`src/rtl/mx_pkg.sv`:
```
// Shared Manchester link definitions: transmitter FSM states and half-bit timing helper.
package mx_pkg;

    typedef enum logic [1:0] {
        IDLE,
        SEND,
        EOF
    } mx_tx_state_t;

    // Clocks per half bit period; callers must keep the result >= 2.
    function automatic int unsigned mx_half_bit(input int unsigned clk_freq,
                                                input int unsigned bit_rate);
        return clk_freq / (2 * bit_rate);
    endfunction

endpackage

```
`src/rtl/manchester_tx_if.sv`:
```
// Parallel byte interface plus serial line outputs of the Manchester transmitter.
interface manchester_tx_if;

    logic       send;
    logic [7:0] data;
    logic       ready;
    logic       txd;
    logic       txen;

    // Byte source / line monitor side.
    modport master (
        output send,
        output data,
        input  ready,
        input  txd,
        input  txen
    );

    // Transmitter side.
    modport slave (
        input  send,
        input  data,
        output ready,
        output txd,
        output txen
    );

endinterface

```
`src/rtl/rate_enable.sv`:
```
// Free-running divider producing a one-cycle tick every DIVIDE clocks; clr restarts the count.
module rate_enable #(
    parameter int unsigned DIVIDE = 2
) (
    input  logic clk,
    input  logic reset,
    input  logic clr,
    output logic tick
);

    localparam int unsigned CNT_W = (DIVIDE > 1) ? $clog2(DIVIDE) : 1;
    localparam logic [CNT_W-1:0] CNT_LAST = CNT_W'(DIVIDE - 1);

    logic [CNT_W-1:0] cnt_q, cnt_d;

    // Tick on the last clock of each period.
    assign tick = (cnt_q == CNT_LAST);

    // Next count: restart on clear or at the end of a period.
    always_comb begin
        cnt_d = cnt_q + 1'b1;
        if (clr || tick) begin
            cnt_d = '0;
        end
    end

    // Count register.
    always_ff @(posedge clk) begin
        if (reset) begin
            cnt_q <= '0;
        end else begin
            cnt_q <= cnt_d;
        end
    end

endmodule

```
`src/rtl/manchester_tx.sv`:
```
// Byte-serial Manchester transmitter with a holding buffer for gapless back-to-back bytes.
module manchester_tx
    import mx_pkg::*;
#(
    parameter int unsigned CLK_FREQ = 100_000_000,
    parameter int unsigned BIT_RATE = 50_000,
    parameter int unsigned EOF_BITS = 2
) (
    input logic            clk,
    input logic            reset,
    manchester_tx_if.slave bus
);

    localparam int unsigned HALF_BIT = mx_half_bit(CLK_FREQ, BIT_RATE);
    localparam int unsigned EOF_LEN  = EOF_BITS * 2 * HALF_BIT;
    localparam int unsigned EOF_W    = (EOF_LEN > 1) ? $clog2(EOF_LEN) : 1;
    localparam logic [EOF_W-1:0] EOF_LAST = EOF_W'(EOF_LEN - 1);

    mx_tx_state_t     state_q, state_d;
    logic [7:0]       hbuf_q, hbuf_d;
    logic             hfull_q, hfull_d;
    logic             ready_q, ready_d;
    logic [7:0]       shift_q, shift_d;
    logic [3:0]       hidx_q, hidx_d;
    logic [EOF_W-1:0] eof_cnt_q, eof_cnt_d;
    logic             txd_q, txd_d;
    logic             txen_q, txen_d;
    logic             accept;
    logic             load;
    logic             tick;
    logic             tmr_clr;

    assign accept  = bus.send && ready_q;
    // Half-bit timer only runs in SEND and restarts on every shifter load.
    assign tmr_clr = (state_q != SEND) || load;

    rate_enable #(
        .DIVIDE (HALF_BIT)
    ) u_rate_enable (
        .clk   (clk),
        .reset (reset),
        .clr   (tmr_clr),
        .tick  (tick)
    );

    // FSM next state, shifter load/shift, half-bit index and EOF length counter.
    always_comb begin
        state_d   = state_q;
        shift_d   = shift_q;
        hidx_d    = hidx_q;
        eof_cnt_d = '0;
        load      = 1'b0;
        unique case (state_q)
            IDLE: begin
                if (hfull_q) begin
                    load    = 1'b1;
                    shift_d = hbuf_q;
                    hidx_d  = '0;
                    state_d = SEND;
                end
            end
            SEND: begin
                if (tick) begin
                    if (hidx_q == 4'd15) begin
                        hidx_d = '0;
                        // Only a byte already buffered continues the frame without a gap.
                        if (hfull_q) begin
                            load    = 1'b1;
                            shift_d = hbuf_q;
                        end else begin
                            state_d = EOF;
                        end
                    end else begin
                        hidx_d = hidx_q + 4'd1;
                        if (hidx_q[0]) begin
                            shift_d = {1'b0, shift_q[7:1]};
                        end
                    end
                end
            end
            EOF: begin
                if (eof_cnt_q == EOF_LAST) begin
                    state_d = IDLE;
                end else begin
                    eof_cnt_d = eof_cnt_q + 1'b1;
                end
            end
            default: begin
                state_d = IDLE;
            end
        endcase
    end

    // Holding buffer: fill on accept, drain on shifter load (never both in one cycle).
    always_comb begin
        hbuf_d  = hbuf_q;
        hfull_d = hfull_q;
        if (accept) begin
            hbuf_d  = bus.data;
            hfull_d = 1'b1;
        end else if (load) begin
            hfull_d = 1'b0;
        end
        ready_d = ~hfull_d;
    end

    // Line outputs, one register stage behind the FSM: ~b in the first half, b in the second.
    always_comb begin
        txen_d = (state_q != IDLE);
        txd_d  = 1'b1;
        if (state_q == SEND) begin
            txd_d = hidx_q[0] ? shift_q[0] : ~shift_q[0];
        end
    end

    // State registers; reset aborts any frame in progress.
    always_ff @(posedge clk) begin
        if (reset) begin
            state_q   <= IDLE;
            hbuf_q    <= '0;
            hfull_q   <= 1'b0;
            ready_q   <= 1'b1;
            shift_q   <= '0;
            hidx_q    <= '0;
            eof_cnt_q <= '0;
            txd_q     <= 1'b1;
            txen_q    <= 1'b0;
        end else begin
            state_q   <= state_d;
            hbuf_q    <= hbuf_d;
            hfull_q   <= hfull_d;
            ready_q   <= ready_d;
            shift_q   <= shift_d;
            hidx_q    <= hidx_d;
            eof_cnt_q <= eof_cnt_d;
            txd_q     <= txd_d;
            txen_q    <= txen_d;
        end
    end

    assign bus.ready = ready_q;
    assign bus.txd   = txd_q;
    assign bus.txen  = txen_q;

endmodule

```
`src/flat_wrapper.sv`:
```
// flat-port wrapper written by rule: the top's interface ports become plain ports
module manchester_tx_flat import mx_pkg::*;
#(
    parameter int unsigned CLK_FREQ = 100_000_000,
    parameter int unsigned BIT_RATE = 50_000,
    parameter int unsigned EOF_BITS = 2
)
  (clk, reset, bus_send, bus_data, bus_ready, bus_txd, bus_txen);
  manchester_tx_if bus_i ();
  input logic clk;
  input logic reset;
  input wire logic [$bits(bus_i.send)-1:0] bus_send;
  input wire logic [$bits(bus_i.data)-1:0] bus_data;
  output wire logic [$bits(bus_i.ready)-1:0] bus_ready;
  output wire logic [$bits(bus_i.txd)-1:0] bus_txd;
  output wire logic [$bits(bus_i.txen)-1:0] bus_txen;
  assign bus_i.send = bus_send;
  assign bus_i.data = bus_data;
  assign bus_ready = bus_i.ready;
  assign bus_txd = bus_i.txd;
  assign bus_txen = bus_i.txen;
  manchester_tx #(.CLK_FREQ(CLK_FREQ), .BIT_RATE(BIT_RATE), .EOF_BITS(EOF_BITS)) u_core (.clk(clk), .reset(reset), .bus(bus_i));
endmodule
```
`config.mk`:
```
export PLATFORM = asap7
export DESIGN_NAME = manchester_tx_flat
export DESIGN_NICKNAME = d
export VERILOG_FILES = /design/src/rtl/mx_pkg.sv /design/src/rtl/manchester_tx_if.sv /design/src/rtl/rate_enable.sv /design/src/rtl/manchester_tx.sv /design/src/flat_wrapper.sv
export SDC_FILE = /design/constraint.sdc
export NUM_CORES = 1
export LEC_CHECK = 0
export BUFFER_PORTS_ARGS = -buffer_cell BUFx2_ASAP7_75t_R
export CAP_MARGIN = 20
export CORE_MARGIN = 0.75
export CORE_UTILIZATION = 48
export CORNER = BC
export CTS_BUF_LIST = BUFx16f_ASAP7_75t_R
export CTS_CLUSTER_DIAMETER = 40
export DETAILED_ROUTE_END_ITERATION = 16
export GPL_ROUTABILITY_DRIVEN = 0
export PLACE_DENSITY_LB_ADDON = 0.05
export SYNTH_ARGS = -nofsm -noshare
export SYNTH_HDL_FRONTEND = slang
export SYNTH_SLANG_ARGS = --single-unit
```
`constraint.sdc`:
```
# times in ps, capacitances in fF
create_clock -name clk -period 230 [get_ports clk]
set_input_delay 23 -clock clk [delete_from_list [all_inputs] [get_ports clk]]
set_output_delay 23 -clock clk [all_outputs]
set_load 2 [all_outputs]
```
`asap7_excerpts/config.mk`:
```
# Some lines of asap7/config.mk
# The design's config.mk overrides what is set with ?=.
export DONT_USE_CELLS          = *x1p*_ASAP7* *xp*_ASAP7*
export DONT_USE_CELLS          += SDF* ICG*
export IO_PLACER_H             ?= M4
export IO_PLACER_V             ?= M5
export PLACE_DENSITY ?= 0.60
export MIN_ROUTING_LAYER       ?= M2
export MIN_CLK_ROUTING_LAYER   ?= M4
export MAX_ROUTING_LAYER       ?= M7
```
`asap7_excerpts/tech.lef`:
```
# Some lines of asap7/lef/asap7_tech_1x_201209.lef
LAYER M2
  TYPE ROUTING ;
  DIRECTION HORIZONTAL ;
  WIDTH 0.018 ;
  PITCH 0.045 0.036 ;
END M2
LAYER M3
  TYPE ROUTING ;
  DIRECTION VERTICAL ;
  PITCH 0.036 ;
  WIDTH 0.018 ;
END M3
LAYER M4
  TYPE ROUTING ;
  DIRECTION HORIZONTAL ;
  PITCH 0.048 ;
  WIDTH 0.024 ;
END M4
LAYER M5
  TYPE ROUTING ;
  DIRECTION VERTICAL ;
  PITCH 0.048 ;
  WIDTH 0.024 ;
END M5
LAYER M6
  TYPE ROUTING ;
  DIRECTION HORIZONTAL ;
  PITCH 0.064 ;
  WIDTH 0.032 ;
END M6
LAYER M7
  TYPE ROUTING ;
  DIRECTION VERTICAL ;
  PITCH 0.064 ;
  WIDTH 0.032 ;
  TYPE ROUTING ;
  DIRECTION VERTICAL ;
END M7
# Some lines of asap7/lef/asap7sc7p5t_28_R_1x_220121a.lef
SITE asap7sc7p5t
  CLASS CORE ;
  SIZE 0.054 BY 0.270 ;
END asap7sc7p5t
```
`asap7_excerpts/setRC.tcl`:
```
# Some lines of asap7/setRC.tcl
# Resistance in kohm and capacitance in fF, per um of wire. Final timing uses extracted values instead.
set_layer_rc -layer M2 -resistance 4.62311E-02 -capacitance 1.84542E-01
set_layer_rc -layer M3 -resistance 3.63251E-02 -capacitance 1.53955E-01
set_layer_rc -layer M4 -resistance 2.03083E-02 -capacitance 1.89434E-01
set_layer_rc -layer M5 -resistance 1.93005E-02 -capacitance 1.71593E-01
set_layer_rc -layer M6 -resistance 1.18619E-02 -capacitance 1.76146E-01
set_layer_rc -layer M7 -resistance 1.25311E-02 -capacitance 1.47030E-01
set_wire_rc -signal -resistance 3.23151E-02 -capacitance 1.73323E-01
set_wire_rc -clock -resistance 5.13971E-02 -capacitance 1.44549E-01
```
`asap7_excerpts/cells.lib`:
```
/* Excerpt of the cell library that the flow read, with its values unchanged. It holds, for a
   selection of cell families, the type with the most instances after synthesis (run 1). It also
   covers part of the worst setup path after synthesis (run 1). Some of that path's arcs have their
   delay table, in full. The other tables are samples, cut to their first index points. Units and
   nominal conditions, the same in each file, are given once. Everything else is left out. */
/* asap7/lib/NLDM/asap7sc7p5t_INVBUF_RVT_FF_nldm_220122.lib.gz */
library (asap7sc7p5t_INVBUF_RVT_FF_nldm_211120) {
  delay_model : table_lookup;
  capacitive_load_unit (1,ff);
  leakage_power_unit : "1pW";
  time_unit : "1ps";
  voltage_unit : "1V";
  nom_temperature : 0;
  nom_voltage : 0.77;
  operating_conditions (PVT_0P77V_0C) {
    process : 1;
    temperature : 0;
    voltage : 0.77;
  }
  lu_table_template (delay_template_7x7_x1) {
    variable_1 : input_net_transition;
    variable_2 : total_output_net_capacitance;
  }
  cell (BUFx12f_ASAP7_75t_R) {
    area : 0.26244;
    pin (Y) {
      direction : output;
      function : "A";
      max_capacitance : 368.64;
      timing () {
        related_pin : "A";
        timing_sense : positive_unate;
        timing_type : combinational;
        cell_rise (delay_template_7x7_x1) {
          index_1 ("5, 10, 20, 40, 80, 160, 320");
          index_2 ("5.76, 11.52, 23.04, 46.08, 92.16, 184.32, 368.64");
          values ( \
            "11.7695, 13.6289, 16.8438, 22.693, 33.9706, 56.3319, 100.961", \
            "13.2901, 15.1454, 18.3575, 24.2125, 35.4957, 57.8589, 102.44", \
            "15.7783, 17.655, 20.8807, 26.7487, 38.0435, 60.4112, 105.031", \
            "19.1883, 21.0962, 24.3763, 30.2871, 41.639, 64.019, 108.627", \
            "23.5832, 25.5927, 28.9187, 34.8112, 46.1412, 68.6625, 113.301", \
            "29.0419, 31.2327, 34.75, 40.7354, 52.1633, 74.497, 118.995", \
            "35.1259, 37.5945, 41.4923, 47.8605, 59.261, 81.5759, 126.105" \
          );
        }
      }
    }
    pin (A) {
      direction : input;
      capacitance : 2.60175;
    }
  }
}
/* asap7/lib/NLDM/asap7sc7p5t_OA_RVT_FF_nldm_211120.lib.gz */
library (asap7sc7p5t_OA_RVT_FF_nldm_211120) {
  cell (OA211x2_ASAP7_75t_R) {
    area : 0.11664;
    leakage_power () {
      value : 109.87;
    }
    pin (Y) {
      direction : output;
      function : "(A1 * B * C) + (A2 * B * C)";
      max_capacitance : 92.16;
    }
    pin (A1) {
      direction : input;
      capacitance : 0.541166;
    }
    pin (A2) {
      direction : input;
      capacitance : 0.570419;
    }
    pin (B) {
      direction : input;
      capacitance : 0.437017;
    }
    pin (C) {
      direction : input;
      capacitance : 0.447261;
    }
  }
}
/* asap7/lib/NLDM/asap7sc7p5t_SIMPLE_RVT_FF_nldm_211120.lib.gz */
library (asap7sc7p5t_SIMPLE_RVT_FF_nldm_250407) {
  lu_table_template (delay_template_7x7) {
    variable_1 : input_net_transition;
    variable_2 : total_output_net_capacitance;
  }
  cell (AND3x1_ASAP7_75t_R) {
    area : 0.08748;
    cell_leakage_power : 64.4823;
    leakage_power () {
      value : 64.4823;
    }
    pin (Y) {
      direction : output;
      function : "(A * B * C)";
      max_capacitance : 46.08;
    }
    pin (A) {
      direction : input;
      capacitance : 0.653322;
    }
    pin (B) {
      direction : input;
      capacitance : 0.612447;
    }
    pin (C) {
      direction : input;
      capacitance : 0.645417;
    }
  }
  cell (NAND2x1_ASAP7_75t_R) {
    area : 0.08748;
    cell_leakage_power : 73.0228;
    leakage_power () {
      value : 73.0228;
    }
    pin (Y) {
      direction : output;
      function : "(!A) + (!B)";
      max_capacitance : 46.08;
      timing () {
        related_pin : "B";
        timing_sense : negative_unate;
        timing_type : combinational;
        cell_fall (delay_template_7x7) {
          index_1 ("5, 10, 20, 40, 80, 160, 320");
          index_2 ("0.72, 1.44, 2.88, 5.76, 11.52, 23.04, 46.08");
          values ( \
            "5.07962, 6.60964, 9.56679, 15.401, 26.994, 50.1675, 96.4414", \
            "6.2146, 8.04685, 11.0664, 16.9149, 28.5445, 51.6913, 98.0291", \
            "7.52647, 9.95867, 13.8238, 19.9753, 31.6101, 54.7895, 101.113", \
            "9.01385, 12.2779, 17.3905, 25.3686, 37.7962, 60.9974, 107.375", \
            "10.4924, 14.7092, 21.5665, 32.2384, 48.427, 73.4517, 119.847", \
            "11.2839, 16.9624, 26.0131, 40.2937, 61.8858, 94.5008, 144.766", \
            "10.0819, 17.6799, 29.8127, 48.5209, 77.6413, 121.129, 186.739" \
          );
        }
      }
    }
    pin (A) {
      direction : input;
      capacitance : 1.07898;
    }
    pin (B) {
      direction : input;
      capacitance : 1.08055;
    }
  }
  cell (OR4x2_ASAP7_75t_R) {
    area : 0.11664;
    pin (Y) {
      direction : output;
      function : "(A) + (B) + (C) + (D)";
      max_capacitance : 92.16;
      timing () {
        related_pin : "C";
        timing_sense : positive_unate;
        timing_type : combinational;
        cell_fall (delay_template_7x7) {
          index_1 ("5, 10, 20, 40, 80, 160, 320");
          index_2 ("1.44, 2.88, 5.76, 11.52, 23.04, 46.08, 92.16");
          values ( \
            "31.1404, 34.4198, 39.6615, 48.251, 63.0678, 90.5529, 144.235", \
            "32.0426, 35.3186, 40.5636, 49.1541, 63.989, 91.433, 145.147", \
            "33.772, 37.0467, 42.2917, 50.8846, 65.7045, 93.1941, 146.891", \
            "37.1491, 40.4303, 45.6838, 54.2735, 69.1358, 96.5985, 150.297", \
            "42.4906, 45.891, 51.3268, 60.1022, 75.159, 102.717, 156.422", \
            "51.7701, 55.3121, 60.8943, 69.8834, 85.1029, 112.961, 166.775", \
            "67.8466, 71.6508, 77.6112, 86.9934, 102.537, 130.508, 184.479" \
          );
        }
      }
    }
    pin (A) {
      direction : input;
      capacitance : 0.656953;
    }
    pin (B) {
      direction : input;
      capacitance : 0.61397;
    }
    pin (C) {
      direction : input;
      capacitance : 0.611683;
    }
    pin (D) {
      direction : input;
      capacitance : 0.629715;
    }
  }
}
/* asap7/lib/NLDM/asap7sc7p5t_SEQ_RVT_FF_nldm_220123.lib */
library (asap7sc7p5t_SEQ_RVT_FF_nldm_220123) {
  power_lut_template (passive_power_template_7x1) {
    variable_1 : input_transition_time;
  }
  cell (DFFHQNx1_ASAP7_75t_R) {
    area : 0.2916;
    leakage_power () {
      value : 150.698;
    }
    pin (QN) {
      direction : output;
      function : "IQN";
      max_capacitance : 46.08;
    }
    pin (CLK) {
      direction : input;
      capacitance : 0.52201;
      internal_power () {
        when : "(!D * !QN)";
        fall_power (passive_power_template_7x1) {
          index_1 ("5, 10");
          values ( \
            "0.729938, 0.724046" \
          );
        }
      }
    }
    pin (D) {
      direction : input;
      capacitance : 0.62135;
    }
    ff (IQN,IQNN) {
      clocked_on : "CLK";
      next_state : "!D";
    }
  }
}
```
After elaboration in Yosys (flattened, before gate mapping)
Cells that the tools add are included.
{"block": "totals", "elab_cells": 63, "inputBits": 11, "register_bits": 48, "out_inout_bits": 3}
{"block": "classes", "bitwise": 4, "n_mux": 22, "add_sub_neg": 3, "n_reduce_logical": 12, "n_eq_ne": 12}
{"operator": "2-to-1 mux 8 bit", "n": 4}
{"operator": "case mux 8 bit (2 select lines)", "n": 1}
{"operator": "adder 12 x 1 -> 12 bit (second input constant)", "n": 1}
{"operator": "== test 12 bit (second input constant)", "n": 1}
{"operator": "2-to-1 mux 4 bit", "n": 3}
{"operator": "adder 10 x 1 -> 10 bit (second input constant)", "n": 1}
{"operator": "== test 10 bit (second input constant)", "n": 1}
{"operator": "2-to-1 mux 2 bit", "n": 5}
{"operator": "inequality test 2 x 1 -> 1 bit (second input constant)", "n": 4}
{"operator": "case mux 4 bit (2 select lines)", "n": 1}
{"operator": "2-to-1 mux 1 bit", "n": 6}
{"operator": "case mux 2 bit (3 select lines)", "n": 1}
{"operator": "AND reduction 3 bit", "n": 2}
{"operator": "AND reduction 5 bit", "n": 1}
{"operator": "adder 4 x 1 -> 4 bit (second input constant)", "n": 1}
{"operator": "== test 4 bit (second input constant)", "n": 1}
{"operator": "inequality test 2 bit (second input constant)", "n": 2}
{"operator": "inverter 1 bit", "n": 4}
{"operator": "nonzero test 2 bit", "n": 2}
{"operator": "OR reduction 2 bit", "n": 2}
{"operator": "inequality test 3 x 1 -> 1 bit (second input constant)", "n": 1}
{"operator": "OR reduction 3 bit", "n": 1}
{"operator": "== test 2 x 1 -> 1 bit (second input constant)", "n": 1}
{"operator": "== test 2 bit (second input constant)", "n": 1}
{"operator": "other kinds (4)", "n": 5}

Depth between registers and ports, before layout
Gate-level depths: netlist (run 1).
{"block": "logic_depth", "depth_word": 7, "mapped_depth": 8, "ltp_nobuf": 5}

Cells and area by module
A second synthesis (run 1) with hierarchy kept.
{"block": "unflattened", "cells_unflattened": 262, "hier_area_um2": 34.861}
{"module": "manchester_tx", "cells_per_inst": 208, "instances": 1, "area_per_inst_um2": 27.017}
{"module": "rate_enable", "cells_per_inst": 54, "instances": 1, "area_per_inst_um2": 7.844}

Worst setup path before layout (run 1)
Ideal clock, no wire load.
{"block": "synth_timing", "kind": "reg2reg", "from": "register u_core.hidx_q[1]", "to": "register u_core.shift_q[5]", "path_buffers": 2, "path_slack_ps": 25.7, "t_arrival_ps": 194.2, "stages_incl_launch_ff": 8, "t_required_ps": 219.9, "path_cell_list": "DFFHQNx1 > OR4x2 > NAND3x2 > AO221x1 > BUFx6f > BUFx12f > NAND2x1 > OA211x2"}
{"block": "synth_between", "elab_chain_len": 4, "elab_cells_between_ends": 6}
{"element": "start: declaration", "line_no": "manchester_tx.sv:24", "source": "logic [3:0] hidx_q, hidx_d;"}
{"element": "start signal: assignment", "line_no": "manchester_tx.sv:134", "source": "hidx_q <= hidx_d;"}
{"element": "== test 4 bit *", "line_no": "manchester_tx.sv:64", "source": "if (hidx_q == 4'd15) begin"}
{"element": "2-to-1 mux 8 bit", "line_no": "manchester_tx.sv:64"}
{"element": "2-to-1 mux 8 bit", "line_no": "manchester_tx.sv:63", "source": "if (tick) begin"}
{"element": "case mux 8 bit (2 select lines)", "line_no": "manchester_tx.sv:53", "source": "unique case (state_q)"}
{"element": "end signal: assignment", "line_no": "manchester_tx.sv:133", "source": "shift_q <= shift_d;"}
{"element": "end: declaration", "line_no": "manchester_tx.sv:23", "source": "logic [7:0] shift_q, shift_d;"}
Mark *: on every way between the ends. The rest lies on a longest branch, timed or not. The select of a mux whose other input is x is not followed.
A chain may end at the register's enable or synchronous reset.

Worst setup path in the final report (run 1)
{"block": "layout_timing", "from": "register u_core.eof_cnt_q[1]", "to": "register u_core.eof_cnt_q[10]"}
{"block": "layout_between", "elab_chain_len": 2, "elab_cells_between_ends": 3}
{"element": "start: declaration", "line_no": "manchester_tx.sv:25", "source": "logic [EOF_W-1:0] eof_cnt_q, eof_cnt_d;"}
{"element": "start signal: assignment", "line_no": "manchester_tx.sv:135", "source": "eof_cnt_q <= eof_cnt_d;"}
{"element": "parallel branches: the longest is 2 deep, another holds adder 12 x 1 -> 12 bit"}
Several ways; the timed one is not identified.

The excerpt's cells in the synthesized netlist (run 1)
{"cell": "DFFHQNx1", "n": 48, "total_area_um2": 13.997}
{"cell": "NAND2x1", "n": 34, "total_area_um2": 2.974}
{"cell": "AND3x1", "n": 21, "total_area_um2": 1.837}
{"cell": "OA211x2", "n": 19, "total_area_um2": 2.216}
{"cell": "BUFx12f", "n": 1, "total_area_um2": 0.262}
{"cell": "OR4x2", "n": 1, "total_area_um2": 0.117}
{"cell": "types not in the excerpt (22)", "n": 95, "total_area_um2": 9.535}
{"cell": "all cells", "n": 219, "total_area_um2": 30.939}

Cell delays on the worst setup path before layout (run 1)
Ideal clock, no wire load.
{"block": "synth_launch", "kind": "reg2reg", "launch_clock_arrival_ps": 0.0}
{"cell": "DFFHQNx1", "pins": "CLK->QN", "edge_in_out": "rise->fall", "input_transition_ps": 0.0, "fanout": 4, "output_load_fF": 3.48, "cell_delay_ps": 41.9, "out_arrival_ps": 41.9}
{"cell": "OR4x2", "pins": "C->Y", "edge_in_out": "fall->fall", "input_transition_ps": 27.6, "fanout": 3, "output_load_fF": 3.77, "cell_delay_ps": 39.9, "out_arrival_ps": 81.8}
{"cell": "NAND3x2", "pins": "C->Y", "edge_in_out": "fall->rise", "input_transition_ps": 18.3, "fanout": 8, "output_load_fF": 8.03, "cell_delay_ps": 24.8, "out_arrival_ps": 106.7}
{"cell": "AO221x1", "pins": "A2->Y", "edge_in_out": "rise->rise", "input_transition_ps": 35.6, "fanout": 1, "output_load_fF": 1.33, "cell_delay_ps": 27.4, "out_arrival_ps": 134.1}
{"cell": "BUFx6f", "pins": "A->Y", "edge_in_out": "rise->rise", "input_transition_ps": 13.6, "fanout": 6, "output_load_fF": 8.00, "cell_delay_ps": 16.5, "out_arrival_ps": 150.6}
{"cell": "BUFx12f", "pins": "A->Y", "edge_in_out": "rise->rise", "input_transition_ps": 11.5, "fanout": 10, "output_load_fF": 6.99, "cell_delay_ps": 14.1, "out_arrival_ps": 164.6}
{"cell": "NAND2x1", "pins": "B->Y", "edge_in_out": "rise->fall", "input_transition_ps": 7.8, "fanout": 1, "output_load_fF": 0.43, "cell_delay_ps": 5.0, "out_arrival_ps": 169.7}
{"cell": "OA211x2", "pins": "B->Y", "edge_in_out": "fall->fall", "input_transition_ps": 7.0, "fanout": 1, "output_load_fF": 0.62, "cell_delay_ps": 24.6, "out_arrival_ps": 194.2}
{"block": "synth_path_end", "t_arrival_ps": 194.2, "t_required_ps": 219.9, "path_slack_ps": 25.7}

==> results of run 1 <==
## worst register-to-register path: stages, from the launching register on
cell and delay, ps:
DFFHQNx1 46, OR5x1 46, OR3x2 35, OR4x1 39
NAND2x1 11, OA211x2 21
## power by group
part / internal [mW] / switching, mW / total (mW) / leakage, nW
sequential: 0.335 / 0.0110 / 0.346 / 7.79
combinational: 0.0355 / 0.0378 / 0.0733 / 11.9
clock: 0.241 / 0.127 / 0.367 / 2.04
## layer usage
layer | wire length, um | track usage | vias up
M2 | 212 | 0.180 | 1067
M7 | 0 | 0 | -
M5 | 13 | 0.0197 | 0
M3 | 236 | 0.136 | 79
M4 | 27 | 0.0211 | 16
M6 | 0 | 0 | 0
M1 | - | - | 808
## path summary, 6_finish.rpt
check,from,endpoint,slack (ps),depth (start not counted)
max,u_core.eof_cnt_q[1]$_SDFF_PP0_,u_core.eof_cnt_q[10]$_SDFF_PP0_,24,5
min,reset,u_core.hfull_q$_SDFF_PP0_,6,2
max reg2reg,u_core.eof_cnt_q[1]$_SDFF_PP0_,u_core.eof_cnt_q[10]$_SDFF_PP0_,24,5
min reg2reg,u_core.hidx_q[3]$_SDFFE_PP0P_,u_core.hidx_q[3]$_SDFFE_PP0P_,41,1
## synthesized netlist by cell type (all sizes together)
cell and number:
AOI21 4, XNOR2 1, OA211 19, OAI21 13, OR2 4, AND4 1
OA21 4, NOR2 1, AO221 1, OR5 3, OR4 9, AND2 6
NAND2 34, AO21 4, AOI221 1, INV 9, OR3 18, AND3 21
XOR2 5, NAND3 2, DFFHQN 48, BUF 11
## flip-flops by register name, indices dropped and copies added, names as in the netlist
signal                      flops
u_core.bus.ready                1
u_core.bus.txd                  1
u_core.eof_cnt_q               12
u_core.state_q                  2
u_core.bus.txen                 1
u_core.u_rate_enable.cnt_q     10
u_core.shift_q                  8
u_core.hidx_q                   4
u_core.hfull_q                  1
u_core.hbuf_q                   8
## layout by cell type, fill, tap and decap left out, drive strengths merged, types with 5 or more instances in the layout
| cell | n |
|---|---|
| INV | 11 |
| AND3 | 21 |
| OAI21 | 13 |
| XOR2 | 5 |
| AND2 | 6 |
| DFFHQN | 48 |
| NAND2 | 34 |
| OR3 | 18 |
| BUF | 27 |
| OA211 | 19 |
| OR4 | 9 |
## area by class of cell
type | instances | area share
flip-flops and latches | 48 | 0.397
clock inverters | 2 | 0.00372
well taps | 58 | 0.0480
repair buffers | 21 | 0.0467
clock buffers | 6 | 0.0546
multi-input cells | 151 | 0.439
inverters | 9 | 0.0112
## kinds of logic after synthesis
| logic type | synth area share |
|---|---|
| AOI/OAI and AO/OA | 0.172 |
| buffers and inverters | 0.0476 |
| DFF | 0.452 |
| and+or+nand+nor | 0.297 |
| xor gates and xnor gates | 0.0311 |
==> results.cfg, run 1 <==
[status]
status = finished, final reports clean

[global_routing]
overflow = 0
grt_pass1_vias = 1976
grt_first_pass_wirelength_um = 860
grt_max_degree = 24
grt.total_usage = 0.0731

[synth]
syn_area_per_cell_um2 = 0.141
synth_cells = 219
synth_area_um2 = 30.9
ys_ff_latch = 48
ys_warn_count = 1
ys_seq_area_frac = 0.452
synth_top_area_cell = DFFHQNx1
ys_top_cells_by_area = DFFHQNx1 (45%), NAND2x1 (9.6%), OA211x2 (7.2%), AND3x1 (5.9%), OAI21x1 (4.9%)
syn_nets = 230
synth_top_area_share = 0.452
synth_cell_types = 28

[cts]
clockRootBuffer = BUFx16f
cts_inserted_buffers = 5
clock-sinks = 48
cts-htree-levels = 2
clock_latency_ps = 33
clock_path_buffers = 2
tritoncts = done
ctsHoldBuffers = 0
cts_resized = 0
path_clk_slew_ps = 9
postCtsSetupBuffers = 0

[setup_path]
path_max_fanout = 6
crit_chain = OR5x1, OR3x2, OR4x1, NAND2x1, OA211x2
path_buf_inv = 0
cpPeakStageDelay_ps = 46
cp.required_ps = 254
critPathArrivalTime_ps = 229
critPathCaptureType = flip-flop
worstSetupStartpointType = flip-flop
critPathTopFamily = simple AND/OR/NAND/NOR gates
crit_type = flip-flop to flip-flop
critical-path-slowest-cell = DFFHQNx1

[flow_run]
cap_viol_max_count = 0

[timing]
setup_violations = 0
fmaxAchievable_mhz = 4860
skew_ps = 2.87
worst_slew_pin_slew_ps = 111
drv_slew = 0
setup_ws_ps = 24.1
tns_ps = 0
fin_crit_sh = 0.895
relSlewSlack = 0.655
hold_violations = 0
rsz0062_at_grt = false
fin_crit_ps = 206
hold_ws_ps = 5.51

[finish]
utilization = 0.563
register_area_um2 = 14.0
final_net_count = 247
num_antenna_cells = 0
drive_gt1_frac = 0.300
nFillCells = 318
syn_to_final_growth_pct = 13.9
final_cell_area_um2 = 35.3
multi_input_area_um2 = 15.5
finalNonFillerCells = 295

[placed_design]
place_ws_ps = 22.0
port_buffers = 13
post_dp_cell_area_um2 = 33.2
placed_cells = 287
dp_hpwl_um = 347

[power_and_ir_drop]
p_leak_nw = 21.7
pwr_density_cell_nw_per_um2 = 22300
power_mw = 0.787
peakVddDrop_mv = 6.31

[drt]
drc_errors = 0
drtIter0Drc = 45
routed_wl_um = 489
detail-route-antenna-nets = 0
avgViaCountPerCell = 6.68
wire_per_inst_um = 1.66
via_count = 1970
dr.pass1.iters = 4

[die]
die_area_um2 = 90.8
rows = 29
pin_count = 14
coreArea_um2 = 62.6
die_w_um = 9.53
start_util = 0.494
fp.dieH_um = 9.53

[hold_path]
hold_path_class = input port to flip-flop
(Power assumes the default switching activity.)
==> run 2: changes to the inputs <==
==> constraint.sdc (replaced) <==
# times in ps, capacitances in fF
create_clock -name clk -period 210 [get_ports clk]
set_input_delay 21 -clock clk [delete_from_list [all_inputs] [get_ports clk]]
set_output_delay 21 -clock clk [all_outputs]
set_load 2 [all_outputs]
==> run 2 against run 1 <==
  * Worst hold slack worse by 0.94 ps
  * Die area stayed put
  * Largest cell class unchanged
  * Non-clock buffer count is 5 higher
  * Fmax increased by 5.1%
  * Critical path type unchanged
  * Largest power group is now sequential cells
  * Critical endpoint is now u_core.shift_q[2]$_SDFFE_PP0P_
==> results.cfg, run 2 (synthesis results as in run 1) <==
[finish]
drive_gt1_frac = 0.310
largest_reg_flops = 12
finalNonFillerCells = 300
final_cell_area_um2 = 35.5
top_register = u_core.eof_cnt_q
num_antenna_cells = 0
reg_top3 = u_core.eof_cnt_q x12, u_core.u_rate_enable.cnt_q x10
final_net_count = 252
final_cell_mix = DFFHQNx1 (48), NAND2x1 (34), AND3x1 (21)
syn_to_final_growth_pct = 14.7
layout_commonest_cell = DFFHQNx1

[power_and_ir_drop]
pwr-share-clk = 0.434
swShare = 0.227
pwr-share-comb = 0.100
cell_internal_pwr_mw = 0.630
pwr_density_cell_nw_per_um2 = 23000
p_leak_nw = 22.3
seq_power_share = 0.466
peakVddDrop_mv = 7.13
power.switching_mw = 0.185

[drt]
drc_errors = 0
routed_wl_um = 467
dr.pass1.iters = 4
detail-route-antenna-nets = 0
via_count = 2011
avgViaCountPerCell = 6.70
drtIter0Drc = 41
wire_per_inst_um = 1.56

[timing]
skew_ps = 2.05
fin_crit_sh = 0.933
setup_violations = 0
hold_violations = 0
fin_crit_ps = 196
relSlewSlack = 0.649
drv_slew = 0
fmaxAchievable_mhz = 5110
rsz0062_at_grt = false
tns_ps = 0
worst_slew_pin_slew_ps = 112

[global_routing]
grt_max_degree = 24
grt_pass1_vias = 1919
overflow = 0
grt_first_pass_wirelength_um = 821
grt.total_usage = 0.0684

[flow_run]
cap_viol_max_count = 0

[placed_design]
placed_cells = 292
post_dp_cell_area_um2 = 33.7
port_buffers = 13
dp_hpwl_um = 345

[cts]
cts-htree-levels = 2
ctsHoldBuffers = 0
clock_path_buffers = 2
clock_latency_ps = 31
cts_resized = 0
cts_inserted_buffers = 5
postCtsSetupBuffers = 0
tritoncts = done
clockRootBuffer = BUFx16f
path_clk_slew_ps = 9
clock-sinks = 48

[die]
die_area_um2 = 90.8
rows = 29
fp.dieH_um = 9.53
start_util = 0.494
coreArea_um2 = 62.6
pin_count = 14
die_w_um = 9.53

[setup_path]
cpPeakStageDelay_ps = 46
path_max_fanout = 15
critical-path-slowest-cell = DFFHQNx1
critPathArrivalTime_ps = 218
crit_type = flip-flop to flip-flop
critPathTopFamily = simple AND/OR/NAND/NOR gates
critPathCaptureType = flip-flop
crit_chain = OR3x1, OR5x1, AO221x1, BUFx6f, NAND2x1, OA211x2
cp.required_ps = 232
path_buf_inv = 1
worstSetupStartpointType = flip-flop

[status]
status = finished, final reports clean

[hold_path]
hold_path_class = input port to flip-flop
## run 2: cell count changes in the layout (fill, tap and decap cells not counted), sizes merged
cell  previous run  this run
BUF             27        31
INV             11        12
## run 2: through the flow
step | total power [mW] | hold slack, ps | util | setup slack, ps
final | 0.815 | 4.57 | 0.567 | 14.2
after global routing | 0.832 | 4.10 | 0.567 | 7.98
after CTS | 0.818 | 4.44 | 0.567 | 14.6
after detailed placement | 0.470 | 38.4 | 0.538 | 11.8
after global placement | 0.469 | 37.9 | 0.538 | 14.2
after floorplan | 0.462 | 32.1 | - | 5.68
## run 2: per-layer routing
metal / routed length [um] / vias up / global-route usage
M7: 0 / - / 0
M6: 0 / 0 / 0
M5: 13 / 0 / 0.0163
M4: 31 / 13 / 0.0225
M3: 213 / 86 / 0.128
M2: 209 / 1094 / 0.167
M1: - / 818 / -
## run 2: final timing paths
kind	start	endpoint	slack, ps	depth (start not counted)
worst max-delay path	u_core.u_rate_enable.cnt_q[1]$_SDFF_PP0_	u_core.shift_q[2]$_SDFFE_PP0P_	14	6
worst min-delay path	reset	u_core.hidx_q[0]$_SDFFE_PP0P_	5	2
worst max register to register	u_core.u_rate_enable.cnt_q[1]$_SDFF_PP0_	u_core.shift_q[2]$_SDFFE_PP0P_	14	6
worst min register to register	u_core.hidx_q[3]$_SDFFE_PP0P_	u_core.hidx_q[3]$_SDFFE_PP0P_	41	1
## run 2: power groups by stage
stage | combinational [mW] | clock, mW | sequential, mW
6_report | 0.0818 | 0.354 | 0.380
5_1_grt | 0.0862 | 0.366 | 0.380
4_1_cts | 0.0819 | 0.356 | 0.380
3_5_place_dp | 0.0815 | 0 | 0.388
3_3_place_gp | 0.0806 | 0 | 0.388
2_1_floorplan | 0.0757 | 0 | 0.387
## run 2: layout make-up
| class | instances | area (um2) |
|---|---|---|
| Inverter | 9 | 0.394 |
| Tap cell | 58 | 1.69 |
| Clock inverter | 3 | 0.175 |
| Sequential cell | 48 | 14.0 |
| Clock buffer | 5 | 1.60 |
| Fill cell | 346 | 27.1 |
| Multi-Input combinational cell | 151 | 15.5 |
| Timing Repair Buffer | 26 | 2.14 |
==> run 3: changes to the inputs <==
--- a/config.mk
+++ b/config.mk
@@ -7,7 +7,6 @@
 export LEC_CHECK = 0
 export BUFFER_PORTS_ARGS = -buffer_cell BUFx2_ASAP7_75t_R
 export CAP_MARGIN = 20
-export CORE_MARGIN = 0.75
 export CORE_UTILIZATION = 48
 export CORNER = BC
 export CTS_BUF_LIST = BUFx16f_ASAP7_75t_R
==> constraint.sdc (replaced) <==
# times in ps, capacitances in fF
create_clock -name clk -period 230 [get_ports clk]
set_input_delay 23 -clock clk [delete_from_list [all_inputs] [get_ports clk]]
set_output_delay 23 -clock clk [all_outputs]
set_load 2 [all_outputs]
==> run 3 against run 2 <==
  * Design area is 1.5% lower
  * Routed wire length rose by 3.2%
  * Non-clock buffer count fell by 5
  * Sequential cell count stayed put
  * Clock power down 9.9%
  * Global-route usage is 0.57 points lower
  * Die area up 11%
  * Clock skew is 0.22 ps higher
  * Cell count is 1.7% lower
  * Critical endpoint unchanged
==> results.cfg, run 3 (synthesis results as in run 1) <==
[timing]
relSlewSlack = 0.647
setup_violations = 0
hold_violations = 0
fin_crit_sh = 0.888
fin_crit_ps = 204
tns_ps = 0
fmaxAchievable_mhz = 4900
drv_slew = 0
skew_ps = 2.27
rsz0062_at_grt = false
worst_slew_pin_slew_ps = 113
setup_ws_ps = 25.9

[die]
die_area_um2 = 101
start_util = 0.494
pin_count = 14
fp.dieH_um = 10.0
rows = 29
coreArea_um2 = 62.6
die_w_um = 10.0

[setup_path]
rrSetupSlack_ps = 26
worstSetupStartpointType = flip-flop
reg2regPathDepth = 6
path_buf_inv = 1
critical-path-slowest-cell = DFFHQNx1
path_max_fanout = 15
cp.required_ps = 252
critPathArrivalTime_ps = 226
cpPeakStageDelay_ps = 48
r2r-start = u_core.u_rate_enable.cnt_q[0]$_SDFF_PP0_
r2r_end = u_core.shift_q[2]$_SDFFE_PP0P_
crit_chain = OR3x1, OR5x1, AO221x1, BUFx3, NAND2x1, OA211x2
critPathCaptureType = flip-flop
critPathTopFamily = simple AND/OR/NAND/NOR gates
crit_type = flip-flop to flip-flop

[finish]
layout_commonest_cell = DFFHQNx1
syn_to_final_growth_pct = 13.0
final_net_count = 247
top_register = u_core.eof_cnt_q
reg_top3 = u_core.eof_cnt_q x12, u_core.u_rate_enable.cnt_q x10
final_cell_mix = DFFHQNx1 (48), NAND2x1 (34), AND3x1 (21)
largest_reg_flops = 12
finalNonFillerCells = 295
nFillCells = 331
num_antenna_cells = 0
drive_gt1_frac = 0.291

[drt]
dr.pass1.iters = 3
wl_m3_um = 229
drtIter0Drc = 33
via_count = 1959
wire_per_inst_um = 1.63
dr_wl_m4_um = 27
drt-m2-wl_um = 212
drc_errors = 0
detail-route-antenna-nets = 0
avgViaCountPerCell = 6.64
routed_wl_um = 482
highest_layer = M5

[global_routing]
grt.total_usage = 0.0627
grt_pass1_vias = 1889
overflow = 0
grt_max_degree = 24
grt_first_pass_wirelength_um = 815

[power_and_ir_drop]
peakVddDrop_mv = 5.48
pwr_density_cell_nw_per_um2 = 21100
p_leak_nw = 21.4

[hold_path]
holdPathEnd = u_core.hfull_q$_SDFF_PP0_
hold_depth = 2
hp-start = reset
hold_path_class = input port to flip-flop

[placed_design]
port_buffers = 13
place_ws_ps = 22.1
placed_cells = 287
dp_hpwl_um = 360

[cts]
clock-sinks = 48
clock_latency_ps = 32
ctsHoldBuffers = 0
cts_resized = 0
tritoncts = done
clock_path_buffers = 2
postCtsSetupBuffers = 0
cts_inserted_buffers = 5
cts-htree-levels = 2
clockRootBuffer = BUFx16f
path_clk_slew_ps = 9

[flow_run]
cap_viol_max_count = 0

[status]
status = finished, final reports clean
[run 3: changes by cell type in the layout (fill, tap and decap cells not counted)]
cell,change
BUFx6f,-1
BUFx3,-4
INVx3,-1
INVx1,+1
[run 3: power by group]
group          internal [mW]  total, mW  switching [mW]
Sequential             0.336      0.347          0.0111
Combinational         0.0355     0.0729          0.0373
Clock                  0.201      0.319           0.118
[run 3: routing by layer]
layer / global-route usage / up-vias
M1: - / 808
M2: 0.147 / 1061
M3: 0.120 / 76
M4: 0.0196 / 14
M5: 0.0187 / 0
M6: 0 / 0
M7: 0 / -
[run 3: area by class of cell]
class / count / area, um2 / area share
Clock inverter: 3 / 0.146 / 0.00417
Timing Repair Buffer: 21 / 1.65 / 0.0471
Tap cell: 58 / 1.69 / 0.0484
Sequential cell: 48 / 14.0 / 0.401
Inverter: 9 / 0.394 / 0.0113
Multi-Input combinational cell: 151 / 15.5 / 0.443
Clock buffer: 5 / 1.60 / 0.0459
[run 3: worst max path at each step]
| stage | from | cells past startpoint | end | slack, ps |
|---|---|---|---|---|
| floorplan | u_core.hidx_q[1]$_SDFFE_PP0P_ | 7 | u_core.shift_q[5]$_SDFFE_PP0P_ | 26 |
| global placement | u_core.eof_cnt_q[1]$_SDFF_PP0_ | 5 | u_core.eof_cnt_q[10]$_SDFF_PP0_ | 25 |
| detailed placement | u_core.eof_cnt_q[1]$_SDFF_PP0_ | 5 | u_core.eof_cnt_q[10]$_SDFF_PP0_ | 22 |
| CTS | u_core.eof_cnt_q[1]$_SDFF_PP0_ | 5 | u_core.eof_cnt_q[10]$_SDFF_PP0_ | 27 |
| global route | u_core.u_rate_enable.cnt_q[0]$_SDFF_PP0_ | 6 | u_core.shift_q[2]$_SDFFE_PP0P_ | 21 |
| finish | u_core.u_rate_enable.cnt_q[0]$_SDFF_PP0_ | 6 | u_core.shift_q[2]$_SDFFE_PP0P_ | 26 |
[run 3: metrics by stage]
| stage | utilization | area [um2] | hold WS (ps) | total power, mW |
|---|---|---|---|---|
| 3_5_place_dp | 0.531 | 33.2 | 39.8 | 0.427 |
| 5_1_grt | 0.558 | 34.9 | 5.99 | 0.755 |
| 4_1_cts | 0.558 | 34.9 | 5.79 | 0.742 |
| 3_3_place_gp | 0.531 | 33.2 | 38.2 | 0.426 |
| 6_report | 0.558 | 34.9 | 6.10 | 0.739 |
| 2_1_floorplan | - | 30.9 | 34.1 | 0.422 |
